$ cat config.mk
export PLATFORM = asap7
export DESIGN_NAME = ram_bist
export DESIGN_NICKNAME = d
export VERILOG_FILES = /design/src/rtl/ram_bist.sv
export SDC_FILE = /design/constraint.sdc
export NUM_CORES = 1
export LEC_CHECK = 0
export ABC_AREA = 1
export ABC_CLOCK_PERIOD_IN_PS = 882
export BUFFER_PORTS_ARGS = -buffer_cell BUFx2_ASAP7_75t_R
export CAP_MARGIN = 0
export CELL_PAD_IN_SITES_DETAIL_PLACEMENT = 1
export CELL_PAD_IN_SITES_GLOBAL_PLACEMENT = 2
export CORE_MARGIN = 0.75
export CORE_UTILIZATION = 33
export CORNER = WC
export CTS_CLUSTER_DIAMETER = 30
export CTS_CLUSTER_SIZE = 40
export DETAILED_ROUTE_END_ITERATION = 10
export PLACE_DENSITY_LB_ADDON = 0.05
export SYNTH_ARGS = -nofsm -noshare
export SYNTH_HDL_FRONTEND = slang
export SYNTH_SLANG_ARGS = --single-unit
$ cat constraint.sdc
# times in ps, capacitances in fF
create_clock -name clk -period 882 [get_ports clk]
set_input_delay 176.4 -clock clk [delete_from_list [all_inputs] [get_ports clk]]
set_output_delay 176.4 -clock clk [all_outputs]
set_load 10 [all_outputs]
$ cat src/rtl/ram_bist.sv
// ram_bist: March-style built-in self-test for a single-port RAM. It owns the
// RAM's addr/din/write_en and runs four elements:
//   up(w BG), up(r BG, w ~BG), down(r ~BG, w BG), down(r BG)
// then reports pass/fail.
// Ports: clk/rst (async active-high), start (one-cycle request),
//        mem_addr/mem_din/mem_write_en/mem_dout (RAM side),
//        busy/done/pass (status), fail_addr/fail_data (first-failure log).
// Optional: define RAM_BIST_FAIL_LOG_EN to capture the first failing address
// and data; otherwise fail_addr/fail_data are constant zero.
// Parameters: READ_LATENCY = 0 (async read) or 1 (registered BRAM read).

module ram_bist #(
    parameter int               WIDTH        = 16,
    parameter int               ADDR_WIDTH   = 8,
    parameter int               READ_LATENCY = 0,
    parameter logic [WIDTH-1:0] BG           = WIDTH'(16'hA5A5)
) (
    input  logic                  clk,
    input  logic                  rst,
    input  logic                  start,
    output logic [ADDR_WIDTH-1:0] mem_addr,
    output logic [WIDTH-1:0]      mem_din,
    output logic                  mem_write_en,
    input  logic [WIDTH-1:0]      mem_dout,
    output logic                  busy,
    output logic                  done,
    output logic                  pass,
    output logic [ADDR_WIDTH-1:0] fail_addr,
    output logic [WIDTH-1:0]      fail_data
);

    localparam logic [3:0] S_IDLE  = 4'd0;
    localparam logic [3:0] S_M0_W  = 4'd1;
    localparam logic [3:0] S_M1_R  = 4'd2;
    localparam logic [3:0] S_M1_WT = 4'd3;
    localparam logic [3:0] S_M1_W  = 4'd4;
    localparam logic [3:0] S_M2_R  = 4'd5;
    localparam logic [3:0] S_M2_WT = 4'd6;
    localparam logic [3:0] S_M2_W  = 4'd7;
    localparam logic [3:0] S_M3_R  = 4'd8;
    localparam logic [3:0] S_M3_WT = 4'd9;
    localparam logic [3:0] S_FIN   = 4'd10;

    localparam logic [ADDR_WIDTH-1:0] ADDR_LAST = '1;
    localparam logic [ADDR_WIDTH-1:0] ADDR_ONE  = ADDR_WIDTH'(1);
    // With a registered read the data for the *_R address arrives one cycle
    // later, so a wait state is inserted and the compare moves into it.
    localparam bit REG_RD = (READ_LATENCY == 1);

    logic [3:0]            state_q, state_d;
    logic [ADDR_WIDTH-1:0] addr_q,  addr_d;
    logic [WIDTH-1:0]      din_q,   din_d;
    logic                  we_q,    we_d;
    logic                  busy_q,  busy_d;
    logic                  done_q,  done_d;
    logic                  pass_q,  pass_d;

    logic                  cmp_en;
    logic [WIDTH-1:0]      exp_dat;
    logic                  mismatch;

    always_comb begin
        state_d = state_q;
        addr_d  = addr_q;
        busy_d  = busy_q;
        done_d  = done_q;
        pass_d  = pass_q;
        cmp_en  = 1'b0;
        exp_dat = BG;

        case (state_q)
            S_IDLE: begin
                if (start) begin
                    state_d = S_M0_W;
                    addr_d  = '0;
                    busy_d  = 1'b1;
                    done_d  = 1'b0;
                    pass_d  = 1'b1;
                end
            end
            S_M0_W: begin
                if (addr_q == ADDR_LAST) begin
                    state_d = S_M1_R;
                    addr_d  = '0;
                end else begin
                    addr_d = addr_q + ADDR_ONE;
                end
            end
            S_M1_R: begin
                exp_dat = BG;
                if (REG_RD) begin
                    state_d = S_M1_WT;
                end else begin
                    cmp_en  = 1'b1;
                    state_d = S_M1_W;
                end
            end
            S_M1_WT: begin
                exp_dat = BG;
                cmp_en  = 1'b1;
                state_d = S_M1_W;
            end
            S_M1_W: begin
                if (addr_q == ADDR_LAST) begin
                    state_d = S_M2_R;
                    addr_d  = ADDR_LAST;
                end else begin
                    state_d = S_M1_R;
                    addr_d  = addr_q + ADDR_ONE;
                end
            end
            S_M2_R: begin
                exp_dat = ~BG;
                if (REG_RD) begin
                    state_d = S_M2_WT;
                end else begin
                    cmp_en  = 1'b1;
                    state_d = S_M2_W;
                end
            end
            S_M2_WT: begin
                exp_dat = ~BG;
                cmp_en  = 1'b1;
                state_d = S_M2_W;
            end
            S_M2_W: begin
                if (addr_q == '0) begin
                    state_d = S_M3_R;
                    addr_d  = ADDR_LAST;
                end else begin
                    state_d = S_M2_R;
                    addr_d  = addr_q - ADDR_ONE;
                end
            end
            S_M3_R, S_M3_WT: begin
                exp_dat = BG;
                if (REG_RD && (state_q == S_M3_R)) begin
                    state_d = S_M3_WT;
                end else begin
                    cmp_en = 1'b1;
                    if (addr_q == '0) begin
                        // busy drops on entry to FIN; done follows one cycle later.
                        state_d = S_FIN;
                        busy_d  = 1'b0;
                    end else begin
                        state_d = S_M3_R;
                        addr_d  = addr_q - ADDR_ONE;
                    end
                end
            end
            S_FIN: begin
                done_d  = 1'b1;
                state_d = S_IDLE;
            end
            default: begin
                state_d = S_IDLE;
                busy_d  = 1'b0;
            end
        endcase

        mismatch = cmp_en && (mem_dout != exp_dat);
        if (mismatch) begin
            pass_d = 1'b0;
        end

        // RAM-side outputs are registered, so they are decoded from the
        // state being entered. din holds its last value on read cycles.
        we_d  = (state_d == S_M0_W) || (state_d == S_M1_W) || (state_d == S_M2_W);
        din_d = din_q;
        if ((state_d == S_M0_W) || (state_d == S_M2_W)) begin
            din_d = BG;
        end else if (state_d == S_M1_W) begin
            din_d = ~BG;
        end
    end

    always_ff @(posedge clk or posedge rst) begin
        if (rst) begin
            state_q <= S_IDLE;
            addr_q  <= '0;
            din_q   <= '0;
            we_q    <= 1'b0;
            busy_q  <= 1'b0;
            done_q  <= 1'b0;
            pass_q  <= 1'b0;
        end else begin
            state_q <= state_d;
            addr_q  <= addr_d;
            din_q   <= din_d;
            we_q    <= we_d;
            busy_q  <= busy_d;
            done_q  <= done_d;
            pass_q  <= pass_d;
        end
    end

    assign mem_addr     = addr_q;
    assign mem_din      = din_q;
    assign mem_write_en = we_q;
    assign busy         = busy_q;
    assign done         = done_q;
    assign pass         = pass_q;

`ifdef RAM_BIST_FAIL_LOG_EN
    logic [ADDR_WIDTH-1:0] fail_addr_q;
    logic [WIDTH-1:0]      fail_data_q;
    logic                  start_acc;

    assign start_acc = (state_q == S_IDLE) && start;

    // pass_q is still 1 exactly until the first mismatch of a run, so it
    // doubles as the "nothing logged yet" flag.
    always_ff @(posedge clk or posedge rst) begin
        if (rst) begin
            fail_addr_q <= '0;
            fail_data_q <= '0;
        end else if (start_acc) begin
            fail_addr_q <= '0;
            fail_data_q <= '0;
        end else if (mismatch && pass_q) begin
            fail_addr_q <= addr_q;
            fail_data_q <= mem_dout;
        end
    end

    assign fail_addr = fail_addr_q;
    assign fail_data = fail_data_q;
`else
    assign fail_addr = '0;
    assign fail_data = '0;
`endif

endmodule

; ---- Word-level counts from Yosys, hierarchy flattened
; Index checks and enable logic that the tools add are counted.
[op_classes]
addsub = 2
multipliers = 0
div = 0
order_cmp = 0
n_eq_ne = 18
n_shift = 0
mux = 23
n_bitwise = 1
reduce_logical = 20
[ops]
columns = operator, count
row1 = $mux W16, 3
row2 = $mux W8, 5
row3 = $pmux W8 S5, 1
row4 = $pmux W4 S7, 1
row5 = $eq A4 B3 Y1 const B, 6
row6 = $ne A16 B16 Y1, 1
row7 = $eq A4 B4 Y1 const B, 3
row8 = $mux W4, 3
row9 = $add A8 B1 Y8 const B, 1
row10 = $eq A4 B1 Y1 const B, 2
row11 = $eq A4 B2 Y1 const B, 2
row12 = $eq A8 B8 Y1 const B, 1
row13 = $logic_not A8 Y1, 1
row14 = $reduce_bool A2 Y1, 4
row15 = $reduce_or A8 Y1, 1
row16 = $sub A8 B1 Y8 const B, 1
row17 = $mux W1, 6
row18 = $ne A2 B2 Y1 const B, 3
row19 = $reduce_and A3 Y1, 2
row20 = $reduce_or A2 Y1, 3
row21 = $reduce_or A6 Y1, 1
row22 = $reduce_bool A5 Y1, 1
row23 = $logic_not A4 Y1, 1
row24 = $reduce_and A2 Y1, 2
row25 = other kinds (7), 9
[totals]
register_bits = 32
latch_bits = 0
mem_bits_rw = 0
romBits = 0
input_bits = 19
output_inout_bits = 52
word_cells = 71
mem_count = 0

; ---- Depth between registers and ports, before layout
; Gate-level depths: netlist of run 1.
[logic_depth]
ltp_word = 7
mapped_depth = 9
mapped_depth_nobuf = 8

; ---- Worst setup path before layout of run 1
; No wires, ideal clock.
[synth_timing]
path_type = register -> output
start = reg mem_din[13] (netlist name)
end = out mem_din[10]
arrival_time_ps = 291.7
required_ps = 705.6
path_slack_ps = 413.9
path_stages_with_launch = 3
n_path_buf = 1
cell_sequence = DFFASRHQNx1 INVx1 BUFx2
[synth_rtl]
columns = item, line
row1 = end: declaration, 22  ; output logic [WIDTH-1:0] mem_din,

; ---- Final worst setup path of run 1
[layout_timing]
start = reg addr_q[2], in the netlist mem_addr[2]
end = out mem_addr[2]
[layout_rtl]
columns = item, line
row1 = start: declaration, 51  ; logic [ADDR_WIDTH-1:0] addr_q, addr_d;
row2 = start signal: assignment, 188  ; addr_q <= addr_d;
row3 = end: declaration, 21  ; output logic [ADDR_WIDTH-1:0] mem_addr,
; No word-level cell between the ends.

==> flow_summary_export.csv, run 1 <==
group,metric,value,unit
route,totalWireLength,569,um
grt,grt_pass1_vias,1997,
worst_hold_path,min_delay_worst_endpoint,"mem_din[13]$_DFFE_PP0P_",
timing,tns,0,ps
clocking,cts_hold_buf,0,
power,p_leak,0.383,uW
timing,slew_violations,0,
floorplan,io_pins,71,
timing,hold_viol,0,
floorplan,die_y,10.6,um
setup_path,cp-startpoint,"mem_addr[2]$_DFFE_PP0P_",
synthesis,synth_area_per_cell,0.110,um2
grt,grt_overflow,0,
timing,tightest_slew,250,ps
clocking,clock_path_buffers,2,
route,drt_first_pass_iters,2,
synthesis,synth_comb_area_leader,"simple AND/OR/NAND/NOR gates",
worst_hold_path,hp-class,"reg2reg",
setup_path,critPathLaunchType,"flip-flop",
synthesis,synthAdderAreaFrac,0,
clocking,clk_pin_slew_worst_paths,51,ps
layout,stdcell_count,360,
timing,setup_viol,0,
synthesis,netlist_instances,247,
route,wl_per_cell,1.58,um
layout,nets,315,
grt,grt_pass1_wl,938,um
grt,groute.usage.overall,0.0654,
floorplan,die-area,112,um2
placement,dp.cells,357,
worst_hold_path,hp-start,"mem_din[13]$_DFFE_PP0P_",
route,drc,0,
setup_path,r2r_cells,6,
power,total_power,29.4,uW
placement,dp_slack,391,ps
route,num_vias,1988,
setup_path,worstReg2RegEnd,"mem_addr[5]$_DFFE_PP0P_",
synthesis,seq_area_frac_synth,0.251,
floorplan,start_util,0.338,
timing,period_share,0.594,
synthesis,synth.distinct_cells,27,
setup_path,r2r-start,"state_q[2]$_DFF_PP0_",
status,status,"complete, no violations",
setup_path,cp_top_family,"buffers and inverters",
setup_path,crit_path_end_kind,"primary output",
timing,fin_ws,358,ps
layout,drive_gt1_frac,0.259,
clocking,cts.sinks,18,
clocking,cts_buffers,3,
worst_hold_path,hold_depth,1,
setup_path,worstPathRequired,706,ps
placement,gp_congestion,0.552,
grt,grt_max_degree,19,
synthesis,synthXorXnorAreaFrac,0.00590,
placement,post_dp_cell_area,31.0,um2
layout,diodes,0,
setup_path,worstPathCellList,"INVx1 > BUFx2",
setup_path,reg2reg_slack,386,ps
synthesis,synth-simple-area-share,0.332,
placement,port_buffers,46,
setup_path,crit_slowest_cell,"DFFASRHQNx1",
floorplan,fp-row-count,33,
setup_path,critical-path-max-stage-delay,132,ps
placement,dp_hpwl,489,um
setup_path,critPathArrivalTime,347,ps
synthesis,synth_warnings,1,
clocking,cts_tree,"built",
timing,layout_min_cycle_time,524,ps
layout,syn_to_final_growth,14.9,%
route,vias_per_cell,5.52,
setup_path,crit_fanout,6,
clocking,postCtsSetupBuffers,0,
layout,fillers,559,
setup_path,cp_num_buf_inv,2,
floorplan,core-area,80.4,um2
synthesis,synth_compound_area_frac,0.223,
floorplan,fp.dieW,10.6,um
route,ant_nets,0,
setup_path,setup.worst_path.class,"reg2out",
clocking,root_buffer,"BUFx2",
clocking,htreeDepth,1,
power,max-vdd-ir-drop,0.000395,V
timing,grt_setup_unrepaired,"false",
timing,slew_headroom,0.220,
route,first_iter_violations,11,
timing,fmax,1.91,GHz
clocking,cts-resized-gates,0,
timing,skew,5.83,ps
synthesis,syn_area,27.2,um2
power,cellPowerDensity,940,nW/um2
synthesis,ys_ff_latch,18,
layout,fin_area,31.2,um2
clocking,clock_latency,68,ps
job,maxCapViolCount,0,
## flip-flops by register name (all words and copies together), names as in the netlist
register      flops
busy              1
done              1
state_q           4
mem_din           2
mem_addr          8
mem_write_en      1
pass              1
## power breakdown
| group | switching, uW | total [uW] | internal, uW |
|---|---|---|---|
| clock network | 5.99 | 8.75 | 2.76 |
| logic | 6.98 | 8.40 | 1.07 |
| registers | 0.0000140 | 12.2 | 12.2 |
| total | 13.0 | 29.4 | 16.0 |
## worst max-delay path by stage
stage                                   end  slack (ps)  cells after the start
global route                    mem_addr[2]         343                      2
CTS                             mem_addr[2]         356                      2
floorplan                       mem_din[10]         414                      2
finish                          mem_addr[2]         358                      2
global placement    mem_addr[4]$_DFFE_PP0P_         391                      7
detailed placement  mem_addr[5]$_DFFE_PP0P_         391                      6
## synth_stat cells
master / n / area (um2)
BUFx6f: 1 / 0.146
NOR3x1: 2 / 0.321
INVx2: 1 / 0.0583
DFFASRHQNx1: 18 / 6.82
OA21x2: 9 / 0.919
AND3x1: 3 / 0.262
XOR2x2: 1 / 0.160
INVx1: 38 / 1.66
BUFx3: 2 / 0.175
AND4x1: 5 / 0.510
AOI21x1: 15 / 1.75
TIEHIx1: 1 / 0.0437
AND2x2: 5 / 0.437
AOI211x1: 1 / 0.175
BUFx4f: 1 / 0.117
AO21x1: 5 / 0.437
NAND3x1: 5 / 0.802
BUFx2: 38 / 2.77
OR4x1: 4 / 0.408
NOR2x1: 25 / 2.19
NAND2x2: 6 / 0.875
INVx4: 1 / 0.0875
AO21x2: 1 / 0.102
TIELOx1: 1 / 0.0437
NAND2x1: 32 / 2.80
OAI21x1: 23 / 2.68
NOR2x2: 3 / 0.437
## metrics by stage
step / hold WS, ps / utilization
after detailed placement: 83.7 / 0.386
after CTS: 82.9 / 0.389
after global placement: 83.0 / 0.386
after global routing: 86.8 / 0.389
after floorplan: 79.3 / -
final: 81.3 / 0.389
## placed cells by master, fill, tap and decap left out, drive strengths merged
master,count
TIEHI,18
AND2,5
TIELO,24
OA21,9
AO21,6
DFFASRHQN,18
NAND3,5
BUF,49
NOR2,28
AND3,3
INV,40
OAI21,23
AND4,5
XOR2,1
AOI21,15
OR4,4
NOR3,2
NAND2,38
AOI211,1
## routing by layer
layer  vias up  GRT usage  wire length (um)
M5           0     0.0183                17
M3         103      0.113               234
M6           0          0                 0
M4          23     0.0274                61
M2        1070      0.162               255
M1         792          -                 -
M7           -          0                 0
## cell families (layout without fill, tap and decap cells)
kind of cell    Yosys count  count (layout)
simple gates             90              90
flops                    18              18
other cells               2              42
compound gates           54              54
buf+inv                  82              89
xor+xnor                  1               1
## final cells by class
class	instances	area [um2]	share of cell area
Inverter	40	1.81	0.0579
Multi-Input combinational cell	145	15.3	0.489
Sequential cell	18	6.82	0.218
Tie cell	42	1.84	0.0588
Timing Repair Buffer	46	3.35	0.107
Clock buffer	3	0.219	0.00700
Tap cell	66	1.92	0.0616
(Power assumes the default switching activity.)
==> inputs of run 2 (changes only) <==
ABC_AREA = 0   (was 1)
ABC_CLOCK_PERIOD_IN_PS = 530   (was 882)
CORE_UTILIZATION = 29   (was 33)
clock period = 530 ps   (was 882 ps; I/O delays follow)
==> run 2 against run 1 <==
  * First-iteration DRC count increased to 3.5 times the previous value
  * Synthesized cell count decreased by 16%
  * Design area is 13% lower
  * Largest cell class unchanged
  * Highest routed layer unchanged
==> flow_summary_export.csv, run 2 <==
group,metric,value,unit
status,status,"complete, no violations",
grt,grt_pass1_vias,1831,
floorplan,fp-row-count,32,
setup_path,critPathLaunchType,"flip-flop",
timing,period_share,0.913,
layout,layout_common_cells,"BUFx2, INVx1, TIELOx1",
synthesis,yosysMostFrequentCell,"BUFx2",
timing,slew_headroom,0.246,
layout,layout_commonest_cell,"BUFx2",
layout,largest_reg_flops,8,
setup_path,critical-path-max-stage-delay,124,ps
timing,layout_min_cycle_time,484,ps
setup_path,critPathArrivalTime,551,ps
setup_path,crit_fanout,7,
synthesis,netlist_instances,208,
grt,grt_pass1_wl,831,um
clocking,cts.sinks,18,
synthesis,synthAdderAreaFrac,0,
power,cellPowerDensity,5340,nW/um2
floorplan,core-area,76.0,um2
synthesis,yosys-top-cells-area,"DFFASRHQNx1, BUFx2, AO21x1",
clocking,clock_path_buffers,2,
synthesis,synth_comb_area_leader,"compound AO/OA/AOI/OAI gates",
power,p_leak,0.289,uW
setup_path,worstPathCellList,"OR4x1 > OR5x1 > AO21x2 > AND2x2 > AO21x1 > OR3x1",
synthesis,synth_warnings,1,
grt,groute.usage.overall,0.0588,
power,max-vdd-ir-drop,0.00153,V
timing,hold_viol,0,
floorplan,fp.dieW,10.4,um
synthesis,yosys.area.top_type,"DFFASRHQNx1",
timing,grt_setup_unrepaired,"false",
timing,slew_violations,0,
layout,drive_gt1_frac,0.304,
layout,nets,280,
synthesis,synth_area_per_cell,0.109,um2
timing,tightest_slew,241,ps
worst_hold_path,hp-class,"in2reg",
synthesis,async_reset_ff_frac,1.00,
timing,skew,5.72,ps
timing,hold_ws,76.7,ps
timing,setup_viol,0,
synthesis,syn_area,22.7,um2
layout,diodes,0,
route,drc,0,
synthesis,synth-simple-area-share,0.232,
setup_path,crit_path_end_kind,"flip-flop",
grt,grt_overflow,0,
synthesis,ys_ff_latch,18,
route,wl_per_cell,1.61,um
route,totalWireLength,523,um
clocking,root_buffer,"BUFx2",
synthesis,synth_compound_area_frac,0.238,
route,drt_first_pass_iters,3,
floorplan,io_pins,71,
layout,syn_to_final_growth,20.1,%
route,ant_nets,0,
route,first_iter_violations,39,
clocking,cts_hold_buf,0,
clocking,htreeDepth,1,
floorplan,start_util,0.299,
clocking,cts_buffers,3,
timing,fmax,2.07,GHz
synthesis,synth_ff_type,"DFFASRHQNx1",
synthesis,seq_area_frac_synth,0.300,
route,num_vias,1829,
job,maxCapViolCount,0,
route,vias_per_cell,5.65,
clocking,postCtsSetupBuffers,0,
synthesis,synth_top_area_frac,0.300,
clocking,cts-resized-gates,0,
floorplan,die-area,107,um2
clocking,clk_pin_slew_worst_paths,53,ps
synthesis,synthTopCellsByCount,"BUFx2, INVx1, AO21x1",
placement,dp_hpwl,426,um
clocking,cts_tree,"built",
timing,tns,0,ps
setup_path,worstPathRequired,597,ps
synthesis,synth.distinct_cells,29,
grt,grt_max_degree,19,
placement,gp_congestion,0.559,
synthesis,synthXorXnorAreaFrac,0.0141,
setup_path,setup.worst_path.class,"reg2reg",
floorplan,die_y,10.4,um
setup_path,crit_slowest_cell,"DFFASRHQNx1",
placement,port_buffers,46,
clocking,clock_latency,68,ps
## run 2: changes by cell type after synthesis, moves of 6 or more
cell     previous run  this run
OR3x1               0         8
NOR2x1             25         2
AO21x1              5        22
NAND2x2             6         0
BUFx2              38        44
NAND2x1            32         9
OAI21x1            23         2
AND3x1              3         9
AOI21x1            15         4
OR2x2               0         7
## run 2: per-stage QoR
| step | utilization | instance area [um2] | instances | total power, uW | setup WS (ps) |
|---|---|---|---|---|---|
| 2_1_floorplan | - | 24.5 | 248 | 115 | 71.8 |
| 3_3_place_gp | 0.354 | 26.9 | 320 | 128 | 59.6 |
| 3_5_place_dp | 0.354 | 26.9 | 320 | 127 | 53.3 |
| 4_1_cts | 0.359 | 27.3 | 324 | 147 | 49.8 |
| 5_1_grt | 0.359 | 27.3 | 324 | 152 | 34.2 |
| 6_report | 0.359 | 27.3 | 324 | 146 | 46.2 |
## run 2: final timing paths
path	slack, ps	endpoint	from	depth (start not counted)
worst min register to register	84	busy$_DFFE_PP0P_	busy$_DFFE_PP0P_	1
worst max register to register	46	state_q[2]$_DFF_PP0_	mem_addr[2]$_DFFE_PP0P_	6
worst max-delay path	46	state_q[2]$_DFF_PP0_	mem_addr[2]$_DFFE_PP0P_	6
min in group asynchronous	91	pass$_DFFE_PP0P_	rst	2
worst min-delay path	77	busy$_DFFE_PP0P_	start	3
max in group asynchronous	388	mem_addr[5]$_DFFE_PP0P_	rst	2
## run 2: layout make-up
| cell class | instances | area (um2) |
|---|---|---|
| Fill cell | 523 | 48.7 |
| Multi-Input combinational cell | 109 | 11.0 |
| Sequential cell | 18 | 6.82 |
| Timing Repair Buffer | 54 | 3.94 |
| Tap cell | 64 | 1.87 |
| Tie cell | 42 | 1.84 |
| Inverter | 33 | 1.44 |
| Clock buffer | 4 | 0.394 |
## run 2: layer usage
| layer | wire (um) | vias up | track usage |
|---|---|---|---|
| M2 | 231 | 969 | 0.138 |
| M3 | 227 | 103 | 0.106 |
| M4 | 46 | 24 | 0.0246 |
| M1 | - | 733 | - |
| M6 | 0 | 0 | 0 |
| M5 | 17 | 0 | 0.0202 |
| M7 | 0 | - | 0 |
## run 2: worst max-delay path, delay by kind of cell, from the launching register on
kind	cells	cell delay, ps
flip-flops	1	124
AND/OR/NAND/NOR	4	265
AO/OA/AOI/OAI	2	93
## run 2: power by group
part | internal (uW) | switching [uW]
clock network | 9.51 | 10.4
registers | 32.2 | 6.84
logic | 30.1 | 56.6
## run 2: cells by family after synthesis
kind of cell,count (synthesis)
and+or+nand+nor,57
other,2
xor gates and xnor gates,2
DFF,18
buffers and inverters,79
AOI/OAI and AO/OA,50
==> inputs of run 3 (changes only) <==
ABC_CLOCK_PERIOD_IN_PS = 585   (was 530)
CORE_UTILIZATION = 31   (was 29)
SKIP_LAST_GASP = 1   (was unset)
clock period = 585 ps   (was 530 ps; I/O delays follow)
==> run 3 against run 2 <==
  * Total power shrank 9.7%
  * Clock power shrank 7%
  * Global-route usage rose by 0.58 points
  * Sequential share of layout area increased by 0.26 points
  * Sequential power is 6.4% lower
  * Clock skew grew 1.5 ps
  * Critical path type unchanged
  * Combinational power decreased by 12%
  * Critical path depth stayed put
  * Largest power group unchanged
  * Count of clock-buffer cells in the layout stayed put
  * Flip-flop and latch count is the same
==> flow_summary_export.csv, run 3 (same netlist as run 2, synthesis figures left out) <==
group,metric,value,unit
status,status,"complete, no violations",
placement,port_buffers,46,
timing,layout_min_cycle_time,489,ps
grt,grt_overflow,0,
placement,dp_slack,105,ps
layout,layout_commonest_cell,"BUFx2",
timing,hold_viol,0,
setup_path,worstPathRequired,653,ps
route,m2_length,229,um
clocking,cts.sinks,18,
clocking,clock_latency,70,ps
worst_hold_path,hold_depth,1,
layout,largest_reg_flops,8,
layout,fillers,507,
route,ant_nets,0,
setup_path,r2r-start,"mem_addr[2]$_DFFE_PP0P_",
floorplan,die-area,101,um2
route,num_vias,1853,
power,max-vdd-ir-drop,0.00150,V
worst_hold_path,hp-start,"busy$_DFFE_PP0P_",
layout,diodes,0,
floorplan,fp-row-count,31,
worst_hold_path,hp-class,"reg2reg",
grt,groute.usage.overall,0.0646,
layout,nets,277,
clocking,cts-resized-gates,0,
clocking,cts_tree,"built",
layout,syn_to_final_growth,18.8,%
job,maxCapViolCount,0,
floorplan,die_y,10.1,um
placement,dp_hpwl,402,um
route,wl_per_cell,1.63,um
timing,hold_ws,81.6,ps
timing,grt_setup_unrepaired,"false",
route,drc,0,
layout,stdcell_count,319,
clocking,cts_buffers,3,
setup_path,r2r_cells,6,
setup_path,crit_fanout,7,
timing,fin_ws,95.9,ps
setup_path,critPathLaunchType,"flip-flop",
timing,period_share,0.836,
clocking,cts_hold_buf,0,
route,vias_per_cell,5.81,
route,totalWireLength,520,um
setup_path,cp-startpoint,"mem_addr[2]$_DFFE_PP0P_",
layout,layout_common_cells,"BUFx2, INVx1, TIELOx1",
clocking,clock_path_buffers,2,
floorplan,fp.dieW,10.1,um
clocking,postCtsSetupBuffers,0,
clocking,htreeDepth,1,
floorplan,io_pins,71,
route,m4_wirelength,49,um
placement,gp_congestion,0.564,
grt,grt_pass1_vias,1854,
setup_path,setup.worst_path.class,"reg2reg",
timing,slew_headroom,0.168,
setup_path,critPathArrivalTime,557,ps
power,p_leak,0.285,uW
timing,setup_viol,0,
route,drt_first_pass_iters,2,
grt,grt_max_degree,19,
clocking,clk_pin_slew_worst_paths,57,ps
placement,dp.cells,315,
floorplan,start_util,0.318,
timing,tns,0,ps
timing,fmax,2.04,GHz
layout,drive_gt1_frac,0.296,
route,wl_m3,221,um
power,total_power,132,uW
floorplan,core-area,71.4,um2
timing,tightest_slew,266,ps
timing,skew,7.26,ps
route,first_iter_violations,38,
clocking,root_buffer,"BUFx2",
setup_path,crit_path_end_kind,"flip-flop",
timing,slew_violations,0,
grt,grt_pass1_wl,841,um
power,cellPowerDensity,4870,nW/um2
[run 3: report_power, final]
group	total, uW	internal, uW	switching (uW)
logic	76.5	26.6	49.7
registers	36.6	29.2	7.36
clock network	18.6	8.63	9.98
total	132	64.4	67.0
[run 3: routing by layer]
layer  GRT usage  part of all wire  vias up
M1             -                 -      727
M2         0.153              0.44      995
M3         0.115              0.43      107
M4        0.0284             0.094       24
M5        0.0216             0.037        0
M6             0                 0        0
M7             0                 0        -
[run 3: worst paths after layout]
kind,slack (ps),endpoint
max in group asynchronous,423,state_q[1]$_DFF_PP0_
worst max-delay path,96,state_q[2]$_DFF_PP0_
worst min-delay path,82,busy$_DFFE_PP0P_
worst min register to register,82,busy$_DFFE_PP0P_
min in group asynchronous,109,mem_addr[2]$_DFFE_PP0P_
worst max register to register,96,state_q[2]$_DFF_PP0_
[run 3: layout make-up]
cell class / count / area [um2] / area share
Tap cell: 62 / 1.81 / 0.0669
Tie cell: 42 / 1.84 / 0.0680
Timing Repair Buffer: 51 / 3.72 / 0.138
Sequential cell: 18 / 6.82 / 0.252
Clock buffer: 4 / 0.394 / 0.0146
Multi-Input combinational cell: 109 / 11.0 / 0.407
Inverter: 33 / 1.44 / 0.0534
[run 3: worst max-delay path: stages, from the launching register on]
cell and delay (ps):
DFFASRHQNx1 126, OR4x1 86, OR5x1 89, AO21x2 56
AND2x2 43, AO21x1 38, OR3x1 46
[run 3: stage by stage]
stage / cell area [um2] / utilization
finish: 27.0 / 0.379
global route: 27.0 / 0.379
CTS: 27.0 / 0.379
detailed placement: 26.6 / 0.373
global placement: 26.6 / 0.373
floorplan: 24.5 / -
